`config.mk`:
```
export PLATFORM = ihp-sg13g2
export DESIGN_NAME = cache_memory_arbiter
export DESIGN_NICKNAME = d
export VERILOG_FILES = /design/src/rtl/cache_memory_arbiter_pkg.sv /design/src/rtl/cache_memory_arbiter_rr_burst_picker.sv /design/src/rtl/cache_memory_arbiter.sv
export SDC_FILE = /design/constraint.sdc
export NUM_CORES = 1
export LEC_CHECK = 0
export BUFFER_PORTS_ARGS = -buffer_cell sg13g2_buf_4
export CAP_MARGIN = 10
export CORE_ASPECT_RATIO = 2
export CORE_MARGIN = 20
export CORE_UTILIZATION = 50
export DETAILED_ROUTE_END_ITERATION = 12
export PLACE_DENSITY_LB_ADDON = 0.1
export SLEW_MARGIN = 15
export SYNTH_ARGS = -nofsm -noshare
export SYNTH_HDL_FRONTEND = slang
export SYNTH_SLANG_ARGS = --single-unit
```
`constraint.sdc`:
```
create_clock -name clk -period 1.65 [get_ports clk]
set_input_delay 0.33 -clock clk [delete_from_list [all_inputs] [get_ports clk]]
set_output_delay 0.33 -clock clk [all_outputs]
set_load 0.02 [all_outputs]
```
`src/rtl/cache_memory_arbiter_pkg.sv`:
```
// Shared types for the cache/memory arbiter: FSM states and master identifiers.
package cache_memory_arbiter_pkg;

    typedef enum logic [1:0] {
        ST_IDLE  = 2'd0,
        ST_ISSUE = 2'd1,
        ST_RESP  = 2'd2
    } state_t;

    typedef enum logic {
        MST_ICACHE = 1'b0,
        MST_DCACHE = 1'b1
    } master_t;

    function automatic master_t other_master(input master_t m);
        return (m == MST_ICACHE) ? MST_DCACHE : MST_ICACHE;
    endfunction

endpackage

```
`src/rtl/cache_memory_arbiter_rr_burst_picker.sv`:
```
// Combinational winner select: burst-limited round-robin between I-cache and D-cache.
module rr_burst_picker
    import cache_memory_arbiter_pkg::*;
#(
    parameter int unsigned BURST_BEATS = 4,
    parameter int unsigned CNT_W       = 3
) (
    input  logic             icache_req,
    input  logic             dcache_req,
    input  master_t          last_grant,
    input  logic [CNT_W-1:0] beat_cnt,
    output master_t          winner_c
);

    // beat_cnt==0 only before the first grant after reset: tie goes to D-cache
    always_comb begin
        winner_c = MST_DCACHE;
        if (icache_req && dcache_req) begin
            if (beat_cnt == '0) begin
                winner_c = MST_DCACHE;
            end else if (beat_cnt < CNT_W'(BURST_BEATS)) begin
                winner_c = last_grant;
            end else begin
                winner_c = other_master(last_grant);
            end
        end else if (icache_req) begin
            winner_c = MST_ICACHE;
        end
    end

endmodule

```
`src/rtl/cache_memory_arbiter.sv`:
```
// Arbitrates I-cache and D-cache requests onto a single main-memory port,
// one transaction outstanding at a time.
module cache_memory_arbiter
    import cache_memory_arbiter_pkg::*;
#(
    parameter int unsigned ADDR_WIDTH  = 32,
    parameter int unsigned DATA_WIDTH  = 32,
    parameter int unsigned BURST_BEATS = 4
) (
    input  logic                    clk,
    input  logic                    rst_n,
    input  logic [ADDR_WIDTH-1:0]   icache_mem_addr,
    input  logic                    icache_mem_req,
    output logic [DATA_WIDTH-1:0]   icache_mem_rdata,
    output logic                    icache_mem_ready,
    input  logic [ADDR_WIDTH-1:0]   dcache_mem_addr,
    input  logic [DATA_WIDTH-1:0]   dcache_mem_wdata,
    input  logic [DATA_WIDTH/8-1:0] dcache_mem_be,
    input  logic                    dcache_mem_we,
    input  logic                    dcache_mem_req,
    output logic [DATA_WIDTH-1:0]   dcache_mem_rdata,
    output logic                    dcache_mem_ready,
    output logic [ADDR_WIDTH-1:0]   mem_addr,
    output logic [DATA_WIDTH-1:0]   mem_wdata,
    output logic [DATA_WIDTH/8-1:0] mem_be,
    output logic                    mem_we,
    output logic                    mem_req,
    input  logic [DATA_WIDTH-1:0]   mem_rdata,
    input  logic                    mem_ready
);

    localparam int unsigned CNT_W = $clog2(BURST_BEATS + 1);

    state_t           state_q;
    state_t           state_d;
    logic             grant_c;
    logic             capture_c;
    master_t          winner_c;
    master_t          last_grant_q;
    logic [CNT_W-1:0] beat_cnt_q;

    rr_burst_picker #(
        .BURST_BEATS (BURST_BEATS),
        .CNT_W       (CNT_W)
    ) u_picker (
        .icache_req (icache_mem_req),
        .dcache_req (dcache_mem_req),
        .last_grant (last_grant_q),
        .beat_cnt   (beat_cnt_q),
        .winner_c   (winner_c)
    );

    always_ff @(posedge clk or negedge rst_n) begin
        if (!rst_n) begin
            state_q <= ST_IDLE;
        end else begin
            state_q <= state_d;
        end
    end

    // Next state plus grant/capture strobes for the datapath
    always_comb begin
        state_d   = state_q;
        grant_c   = 1'b0;
        capture_c = 1'b0;
        case (state_q)
            ST_IDLE: begin
                if (icache_mem_req || dcache_mem_req) begin
                    grant_c = 1'b1;
                    state_d = ST_ISSUE;
                end
            end
            ST_ISSUE: begin
                if (mem_ready) begin
                    capture_c = 1'b1;
                    state_d   = ST_RESP;
                end
            end
            ST_RESP: state_d = ST_IDLE;
            default: state_d = ST_IDLE;
        endcase
    end

    // Request latch, burst bookkeeping and response capture
    always_ff @(posedge clk or negedge rst_n) begin
        if (!rst_n) begin
            mem_addr         <= '0;
            mem_wdata        <= '0;
            mem_be           <= '0;
            mem_we           <= 1'b0;
            mem_req          <= 1'b0;
            icache_mem_rdata <= '0;
            icache_mem_ready <= 1'b0;
            dcache_mem_rdata <= '0;
            dcache_mem_ready <= 1'b0;
            last_grant_q     <= MST_ICACHE;
            beat_cnt_q       <= '0;
        end else begin
            icache_mem_ready <= 1'b0;
            dcache_mem_ready <= 1'b0;
            if (grant_c) begin
                mem_req      <= 1'b1;
                last_grant_q <= winner_c;
                if (winner_c == MST_DCACHE) begin
                    mem_addr  <= dcache_mem_addr;
                    mem_wdata <= dcache_mem_wdata;
                    mem_be    <= dcache_mem_be;
                    mem_we    <= dcache_mem_we;
                end else begin
                    mem_addr  <= icache_mem_addr;
                    mem_wdata <= '0;
                    mem_be    <= '1;
                    mem_we    <= 1'b0;
                end
                if (winner_c != last_grant_q) begin
                    beat_cnt_q <= CNT_W'(1);
                end else if (beat_cnt_q < CNT_W'(BURST_BEATS)) begin
                    beat_cnt_q <= beat_cnt_q + CNT_W'(1);
                end
            end
            if (capture_c) begin
                mem_req <= 1'b0;
                if (last_grant_q == MST_DCACHE) begin
                    dcache_mem_rdata <= mem_rdata;
                    dcache_mem_ready <= 1'b1;
                end else begin
                    icache_mem_rdata <= mem_rdata;
                    icache_mem_ready <= 1'b1;
                end
            end
        end
    end

endmodule

```
# [Word level (Yosys, flattened, before mapping)]
# Index checks and enable logic that the tools add are counted.
[word_totals] ff_bits=142 in_bits=138 output_inout_bits=136 word_cells=52
[classes] addsub=1 order_cmp=1 eq_ne=4 n_mux=23 bitwise_logic=1 reduce_logical=10
[ops] op="$mux W32" n=2
[ops] op="$mux W1" n=15
[ops] op="$reduce_and A2 Y1" n=4
[ops] op="$mux W3" n=2
[ops] op="$mux W2" n=2
[ops] op="$mux W4" n=1
[ops] op="$ne A2 B2 Y1 const B" n=2
[ops] op="$pmux W2 S2" n=1
[ops] op="$reduce_bool A2 Y1" n=2
[ops] op="$add A3 B1 Y3 const B" n=1
[ops] op="$logic_not A3 Y1" n=1
[ops] op="$lt A3 B3 Y1 const B" n=1
[ops] op="$eq A2 B1 Y1 const B" n=1
[ops] op="$logic_not A2 Y1" n=1
[ops] op="$logic_and A1 B1 Y1" n=1
[ops] op="$logic_or A1 B1 Y1" n=1
[ops] op="$ne A1 B1 Y1" n=1
[ops] op="$not A1 Y1" n=1

# [Depth between registers and ports, before layout]
# Gate-level depths: netlist of the first run.
[depth] word_depth=7 mapped_depth=9

# [Modules after synthesis]
# Synthesis of the first run repeated with hierarchy kept, for this count alone.
[hier_totals] cells_unflattened=514 area_unflattened_um2=11111.3
[modules_own_cells] module="cache_memory_arbiter" instances=1 cells_per_inst=509 area_each_um2=11060.5 seq_area_each_um2=6956.4
[modules_own_cells] module="rr_burst_picker" instances=1 cells_per_inst=5 area_each_um2=50.8 seq_area_each_um2=0.0

# [Worst setup path before layout of the first run]
# Ideal clock, no wire load.
[synth_path] kind="reg2reg" from="register beat_cnt_q[1]" to="register mem_wdata[15]" setup_ns=0.127 t_arrival_ns=0.860 required_ns=1.523 setup_slack_ns=0.663 path_stages_with_launch=10 n_path_buf=4 period_less_slack_ns=0.987 path_cell_list="dfrbpq_1 -> buf_8 -> or2_1 -> a21oi_2 -> a21o_2 -> buf_8 -> buf_16 -> buf_16 -> nand3_1 -> o21ai_1"
[synth_via] elab_chain_cells=5 word_cells_on_any_way=6 classes_between="1 x order compare; 4 x mux; 1 x reduce/logical"
[synth_rtl] item="from (decl)" line_no="cache_memory_arbiter.sv:40" rtl="logic [CNT_W-1:0] beat_cnt_q;"
[synth_rtl] item="from (signal assigned)" line_no="cache_memory_arbiter.sv:118" rtl="beat_cnt_q <= beat_cnt_q + CNT_W'(1);"
[synth_rtl] item="$lt A3 B3 Y1" line_no="cache_memory_arbiter_rr_burst_picker.sv:21" rtl="end else if (beat_cnt < CNT_W'(BURST_BEATS)) begin"
[synth_rtl] item="$mux W1" line_no="cache_memory_arbiter_rr_burst_picker.sv:21"
[synth_rtl] item="$mux W1 (*)" line_no="cache_memory_arbiter_rr_burst_picker.sv:19" rtl="if (beat_cnt == '0) begin"
[synth_rtl] item="$mux W1 (*)" line_no="cache_memory_arbiter_rr_burst_picker.sv:18" rtl="if (icache_req && dcache_req) begin"
[synth_rtl] item="$mux W32 (*)" line_no="cache_memory_arbiter.sv:104" rtl="if (winner_c == MST_DCACHE) begin"
[synth_rtl] item="to (signal assigned)" line_no="cache_memory_arbiter.sv:106" rtl="mem_wdata <= dcache_mem_wdata;"
[synth_rtl] item="to (decl)" line_no="cache_memory_arbiter.sv:24" rtl="output logic [DATA_WIDTH-1:0] mem_wdata,"
# Mark *: on every way between the ends. The rest lies on a longest branch, timed or not.
# A chain may end at the register's enable or synchronous reset.

# [Worst setup path in the final report of the first run]
[layout_path] from="register beat_cnt_q[1]" to="register mem_wdata[9]"
# Same word-level chain as after synthesis.

==> summary.txt, run 1 <==
HP Class = input port to flop
CP required = 1880 ps
Clk pin slew, worst setup/hold paths = 20 ps
DRT Pass-1 Iters = 4
critical path startpoint = beat_cnt_q[1]
top_reg_cell synth = dfrbpq_1
vias in the first global route = 5550
CTS resizes = 0
H-tree levels = 5
first-pass GRT wire length = 42560 microns
failing checks = max-fanout violations
GRT Util Overall = 10.44%
Initial Utilization = 51.34%
CP Class = flop to flop
Final ANT Viol Nets = 0
Syn Std Cell Area = 11270 sq um
Nets = 1039
WL Metal2 = 14280 microns
skew final = 5.045 ps
Vias/cell = 5.565
clock buffer depth = 3
DRC = 0
fmax = 0.7822 GHz
FILL cells = 903
Metal4 routed WL = 586 microns
RR Startpoint = beat_cnt_q[1]
FF-to-FF setup slack = 370 ps
TAP cells = 0
VDD IR max = 10450 uV
Chip Width = 146.2 microns
sequential cell area = 6956 sq um
CTS tree = done
clk sinks = 142
Syn. warnings = 1
die area = 36880 sq um
CP Launch Type = flop
# setup viols final = 0
final wirelength = 28070 microns
Root Driver = buf_8
Final Hold Fails = 0
Port-buffer cells = 273
post-route clock period utilization = 77.48%
pwr dens = 1010 nW/um^2
syn nets = 668
Period minus WS final = 1278 ps
Worst R2R End = mem_wdata[9]
Die H = 252.3 microns
Hold Path Sink = mem_wdata[16]
cell count of the worst reg-to-reg path = 7
Fin Setup TNS = 0 ps
Synth Register Bits = 142
layout cell share with drive strength beyond 1 = 37.02%
via count = 5081
Metal3 wire len = 13210 microns
Worst-Skew Late Latency = 360 ps
multi-input logic area = 3106 sq um
CTS buffer count = 49
Avg Inst Size Synth = 21.27 sq um
dpl cells = 850
total core area = 21950 sq um
fin cells = 913
RSZ-0062 raised after global routing = no
# Post-CTS Setup Buffers = 0
RD Place Congestion = 0.6164
Crit Path Max Fanout = 8
CTS Hold Bufs = 0
GRT overflow = 0
Slew Viols, Final = 0
Worst Tran Pin Value = 257.5 ps
Hold Startpoint = dcache_mem_wdata[16]
pin count of the biggest net entering global routing = 17
CP Capture Type = flop
Gate Count Post-Synth = 530
P_leak = 501.2 nW
Iter 0 DRT Violations = 236
synth unique cells = 25
WHS Path Cells = 3
diode count = 0
crit path DAT = 1510 ps
Max transition margin = 89.73%
Seq/Total Area, Yosys = 61.73%
max cap viols = 0
post-DR wirelength/cell = 30.75 microns
max-fanout violation count = 1
outcome = finished with violations
# rows = 55
I/O pin cnt = 274
initial antenna violation count = 0
area delta synth->final = 48.00%
post-detail-place hpwl = 22510 microns
worst max path at each step:
stage                                 to  cells after the start  slack, ps
global placement    dcache_mem_rdata[15]                      6        360
finish                      mem_wdata[9]                      7        370
global route                mem_wdata[5]                      7        270
CTS                 dcache_mem_rdata[23]                      6        370
detailed placement  dcache_mem_rdata[28]                      6        310
floorplan                  mem_wdata[15]                      9        660
kinds of logic after synthesis:
family | share of synthesized area [%]
AOI/OAI and AO/OA | 9.921
buffers and inverters | 10.72
DFF | 61.73
muxes | 10.46
and+or+nand+nor | 7.164
area by class of cell:
cell class / count / area share, %
clock buffer: 49 / 9.017
timing repair buffer: 360 / 27.89
multi-input combinational: 277 / 18.62
inverter: 71 / 2.317
clock inverter: 14 / 0.4568
sequential: 142 / 41.70
synth_stat cells, types with 2 or more instances:
master    number  share of area, %
buf_1          6              0.39
buf_4          5              0.64
a22oi_1       37               3.6
buf_8         18               3.8
dfrbpq_1     142                62
inv_1         71               3.4
a21o_1         2              0.23
and2_1         2              0.16
nand2_1       35               2.3
a21oi_1       36               2.9
nand3_1       34               2.7
mux2_1        65                10
nand2b_1       4              0.32
buf_16         5               2.0
o21ai_1       37               3.0
nor2b_1        3              0.24
nor3_1         2              0.16
buf_2          6              0.48
nor2_1        14              0.90
sequential cells by signal, indices dropped and copies added, names as in the netlist:
| register | cells |
|---|---|
| mem_req | 1 |
| mem_we | 1 |
| last_grant_q | 1 |
| icache_mem_ready | 1 |
| icache_mem_rdata | 32 |
| mem_addr | 32 |
| state_q | 2 |
| mem_be | 4 |
| dcache_mem_ready | 1 |
| mem_wdata | 32 |
| dcache_mem_rdata | 32 |
| beat_cnt_q | 3 |
worst max-delay path: stages, from the launching register on:
cell      delay, ps
dfrbpq_1        220
or2_1           130
a21oi_2          70
a21o_2          160
buf_2           150
buf_1           190
nand3_1         150
o21ai_1          60
metal layers:
layer	global-route usage, %	part of all wire, %
Metal2	25.56	51
Metal3	16.87	47
Metal4	0.2824	2.1
Metal5	0	0
power breakdown:
group          internal [mW]  switching [mW]
Clock                   2.89            1.21
Combinational           2.65            2.58
Sequential              6.88           0.630
Total                   12.4            4.42
per-stage QoR:
step | util (%) | setup slack [ps] | area (sq um) | hold WS, ps | power, mW
global route | 75.98 | 271.3 | 16680 | 108.5 | 17.55
CTS | 75.98 | 367.8 | 16680 | 110.1 | 16.94
global placement | 68.79 | 364.7 | 15100 | 285.9 | 12.58
floorplan | - | 662.7 | 11270 | 316.1 | 10.25
detailed placement | 68.79 | 308.7 | 15100 | 291.2 | 12.75
finish | 75.98 | 371.5 | 16680 | 135.1 | 16.84
placed cells by master (no fill, tap or decap):
| cell type | synthesis | layout |
|---|---|---|
| dfrbpq_1 | 142 | 142 |
| o21ai_1 | 37 | 37 |
| and2_1 | 2 | 2 |
| mux2_1 | 65 | 65 |
| nor2_1 | 14 | 14 |
| nor2b_1 | 3 | 3 |
| nand3_1 | 34 | 34 |
| nand2_2 | 1 | 1 |
| buf_4 | 5 | 274 |
| a21o_1 | 2 | 2 |
| inv_1 | 71 | 85 |
| nand4_1 | 1 | 1 |
| a21o_2 | 1 | 1 |
| a22oi_1 | 37 | 37 |
| buf_1 | 6 | 74 |
| nand2b_1 | 4 | 4 |
| and3_1 | 1 | 1 |
| a21oi_2 | 1 | 1 |
| nor3_1 | 2 | 2 |
| or2_1 | 1 | 1 |
| buf_2 | 6 | 10 |
| a21oi_1 | 36 | 36 |
| nand2_1 | 35 | 35 |
| buf_16 | 5 | 16 |
| buf_8 | 18 | 35 |
(Power assumes the default switching activity.)
==> inputs of run 2 (changes only) <==
- CORE_UTILIZATION: 50 -> 45
- clock period: 1.65 -> 1 ns (I/O delays scaled with it)
==> run 2 against run 1 <==
  * The run ends with max-fanout violations, negative setup slack unresolved
  * Sequential share of layout area is 5.2 points lower
  * Non-clock buffer count rose by 93
  * Critical path depth unchanged
  * Fmax rose by 25%
  * Total power is 75% higher
  * Largest power group unchanged
  * Highest routed layer unchanged
==> summary.txt, run 2 (synthesized netlist as in run 1, its figures left out) <==
post-DR wirelength/cell = 31.87 microns
Final Hold Fails = 0
pwr dens = 1546 nW/um^2
Slew Viols, Final = 0
die area = 40070 sq um
total core area = 24410 sq um
fmax = 0.9756 GHz
initial antenna violation count = 0
crit-path cells = or2_1 -> a21oi_2 -> a21o_2 -> buf_4 -> buf_8 -> nand3_1 -> o21ai_1
Sequential Power Share = 41.9%
CTS buffer count = 49
max-fanout violation count = 1
HP Class = input port to flop
fin cells = 1006
Nets = 1132
CP Capture Type = flop
CP Launch Type = flop
GRT overflow = 0
DRT Pass-1 Iters = 4
layout cell share with drive strength beyond 1 = 45.03%
PnR worst setup slack = -24.96 ps
FILL cells = 832
failing checks = max-fanout violations, negative setup slack
Port-buffer cells = 273
# rows = 58
Psw = 7.863 mW
Chip Width = 151.9 microns
hold slack = 20.95 ps
Worst-Skew Late Latency = 370 ps
area delta synth->final = 69.37%
CTS tree = done
Combinational Power Share = 34.8%
clock share of power = 23.2%
most common cell after layout, fill and taps aside = buf_4
Initial Utilization = 46.17%
Vias/cell = 5.575
final wirelength = 32060 microns
P_leak = 582.0 nW
RD Place Congestion = 0.6215
via count = 5608
Final Power = 29.52 mW
outcome = finished with violations
CP delay by family, top = compound AO/OA/AOI/OAI gates
vias in the first global route = 5989
multi-input logic area = 3344 sq um
pin count of the biggest net entering global routing = 17
Final ANT Viol Nets = 0
Crit Path Max Fanout = 8
P_int = 21.66 mW
sequential cell area = 6962 sq um
Die H = 263.8 microns
dpl cells = 864
max incr delay on CP = 170 ps
Iter 0 DRT Violations = 305
slowest CP cell = dfrbpq_1
I/O pin cnt = 274
Finished Core Util = 78.19%
first-pass GRT wire length = 46530 microns
CP Class = flop to flop
CP required = 1230 ps
TAP cells = 0
Clk pin slew, worst setup/hold paths = 20 ps
VDD IR max = 30150 uV
clock buffer depth = 3
clk sinks = 142
GRT Util Overall = 10.61%
crit path DAT = 1250 ps
max cap viols = 0
post-route clock period utilization = 102.5%
H-tree levels = 5
RSZ-0062 raised after global routing = yes
Bufs and invs on worst path = 2
Max transition margin = 90.72%
# setup viols final = 18
Period minus WS final = 1025 ps
post-detail-place hpwl = 23180 microns
Sw Ratio = 26.64%
Root Driver = buf_8
Worst Tran Pin Value = 232.8 ps
commonest cells after routing, fill and taps aside = 282 x buf_4, 139 x dfrbpq_1, 84 x inv_1
skew final = 6.613 ps
DRC = 0
diode count = 0
## run 2: layout make-up
type / count / area share [%]
Inverter: 71 / 2.034
Sequential cell: 142 / 36.47
Clock buffer: 49 / 7.879
Multi-Input combinational cell: 277 / 17.52
Timing Repair Buffer: 453 / 35.70
Clock inverter: 14 / 0.3992
## run 2: per-layer routing
layer / GRT usage [%] / vias up / wire length, microns
Metal2: 27.22 / 2626 / 17120
Metal4: 0.2537 / 0 / 687
Metal5: 0 / - / 0
Metal3: 16.34 / 123 / 14250
Metal1: - / 2859 / -
## run 2: worst register-to-register path: stages, from the launching register on
cell and delay (ps):
dfrbpq_1 170, or2_1 110, a21oi_2 80, a21o_2 170, buf_4 140, buf_8 90
nand3_1 70, o21ai_1 50
## run 2: path summary, 6_finish.rpt
kind	from	to	slack, ps	cells past startpoint
max	beat_cnt_q[0]	mem_wdata[17]	-20	7
min reg2reg	mem_addr[17]	mem_addr[17]	300	2
max in group asynchronous	rst_n	mem_be[2]	410	4
max reg2reg	beat_cnt_q[0]	mem_wdata[17]	-20	7
min	dcache_mem_addr[31]	mem_addr[31]	20	3
min in group asynchronous	rst_n	mem_wdata[4]	190	2
## run 2: power by group through the flow
stage | combinational (mW) | sequential (mW) | clock (mW)
2_1_floorplan | 3.38 | 13.5 | 0
3_3_place_gp | 9.08 | 12.3 | 0
3_5_place_dp | 9.29 | 12.4 | 0
4_1_cts | 9.70 | 12.4 | 6.92
5_1_grt | 10.9 | 12.6 | 7.19
6_report | 10.3 | 12.4 | 6.86
## run 2: what timing repair did
| item | CTS | global route |
|---|---|---|
| endpoints found under the setup margin | 73 | 111 |
| gates resized for setup | 26 | 71 |
| setup buffers | 9 | 6 |
| hold buffers | 57 | 9 |
| hold endpoints to repair | 57 | 11 |
| pin swaps | 10 | 67 |
## run 2: metrics by stage
stage               worst slack [ps]  area, sq um  setup TNS, ps
floorplan                      12.70        11270              0
global placement              -27.24        15670         -252.6
detailed placement            -107.6        15670          -2275
CTS                           -30.73        18400         -207.2
global route                  -90.11        19090          -3591
finish                        -24.96        19090         -189.3
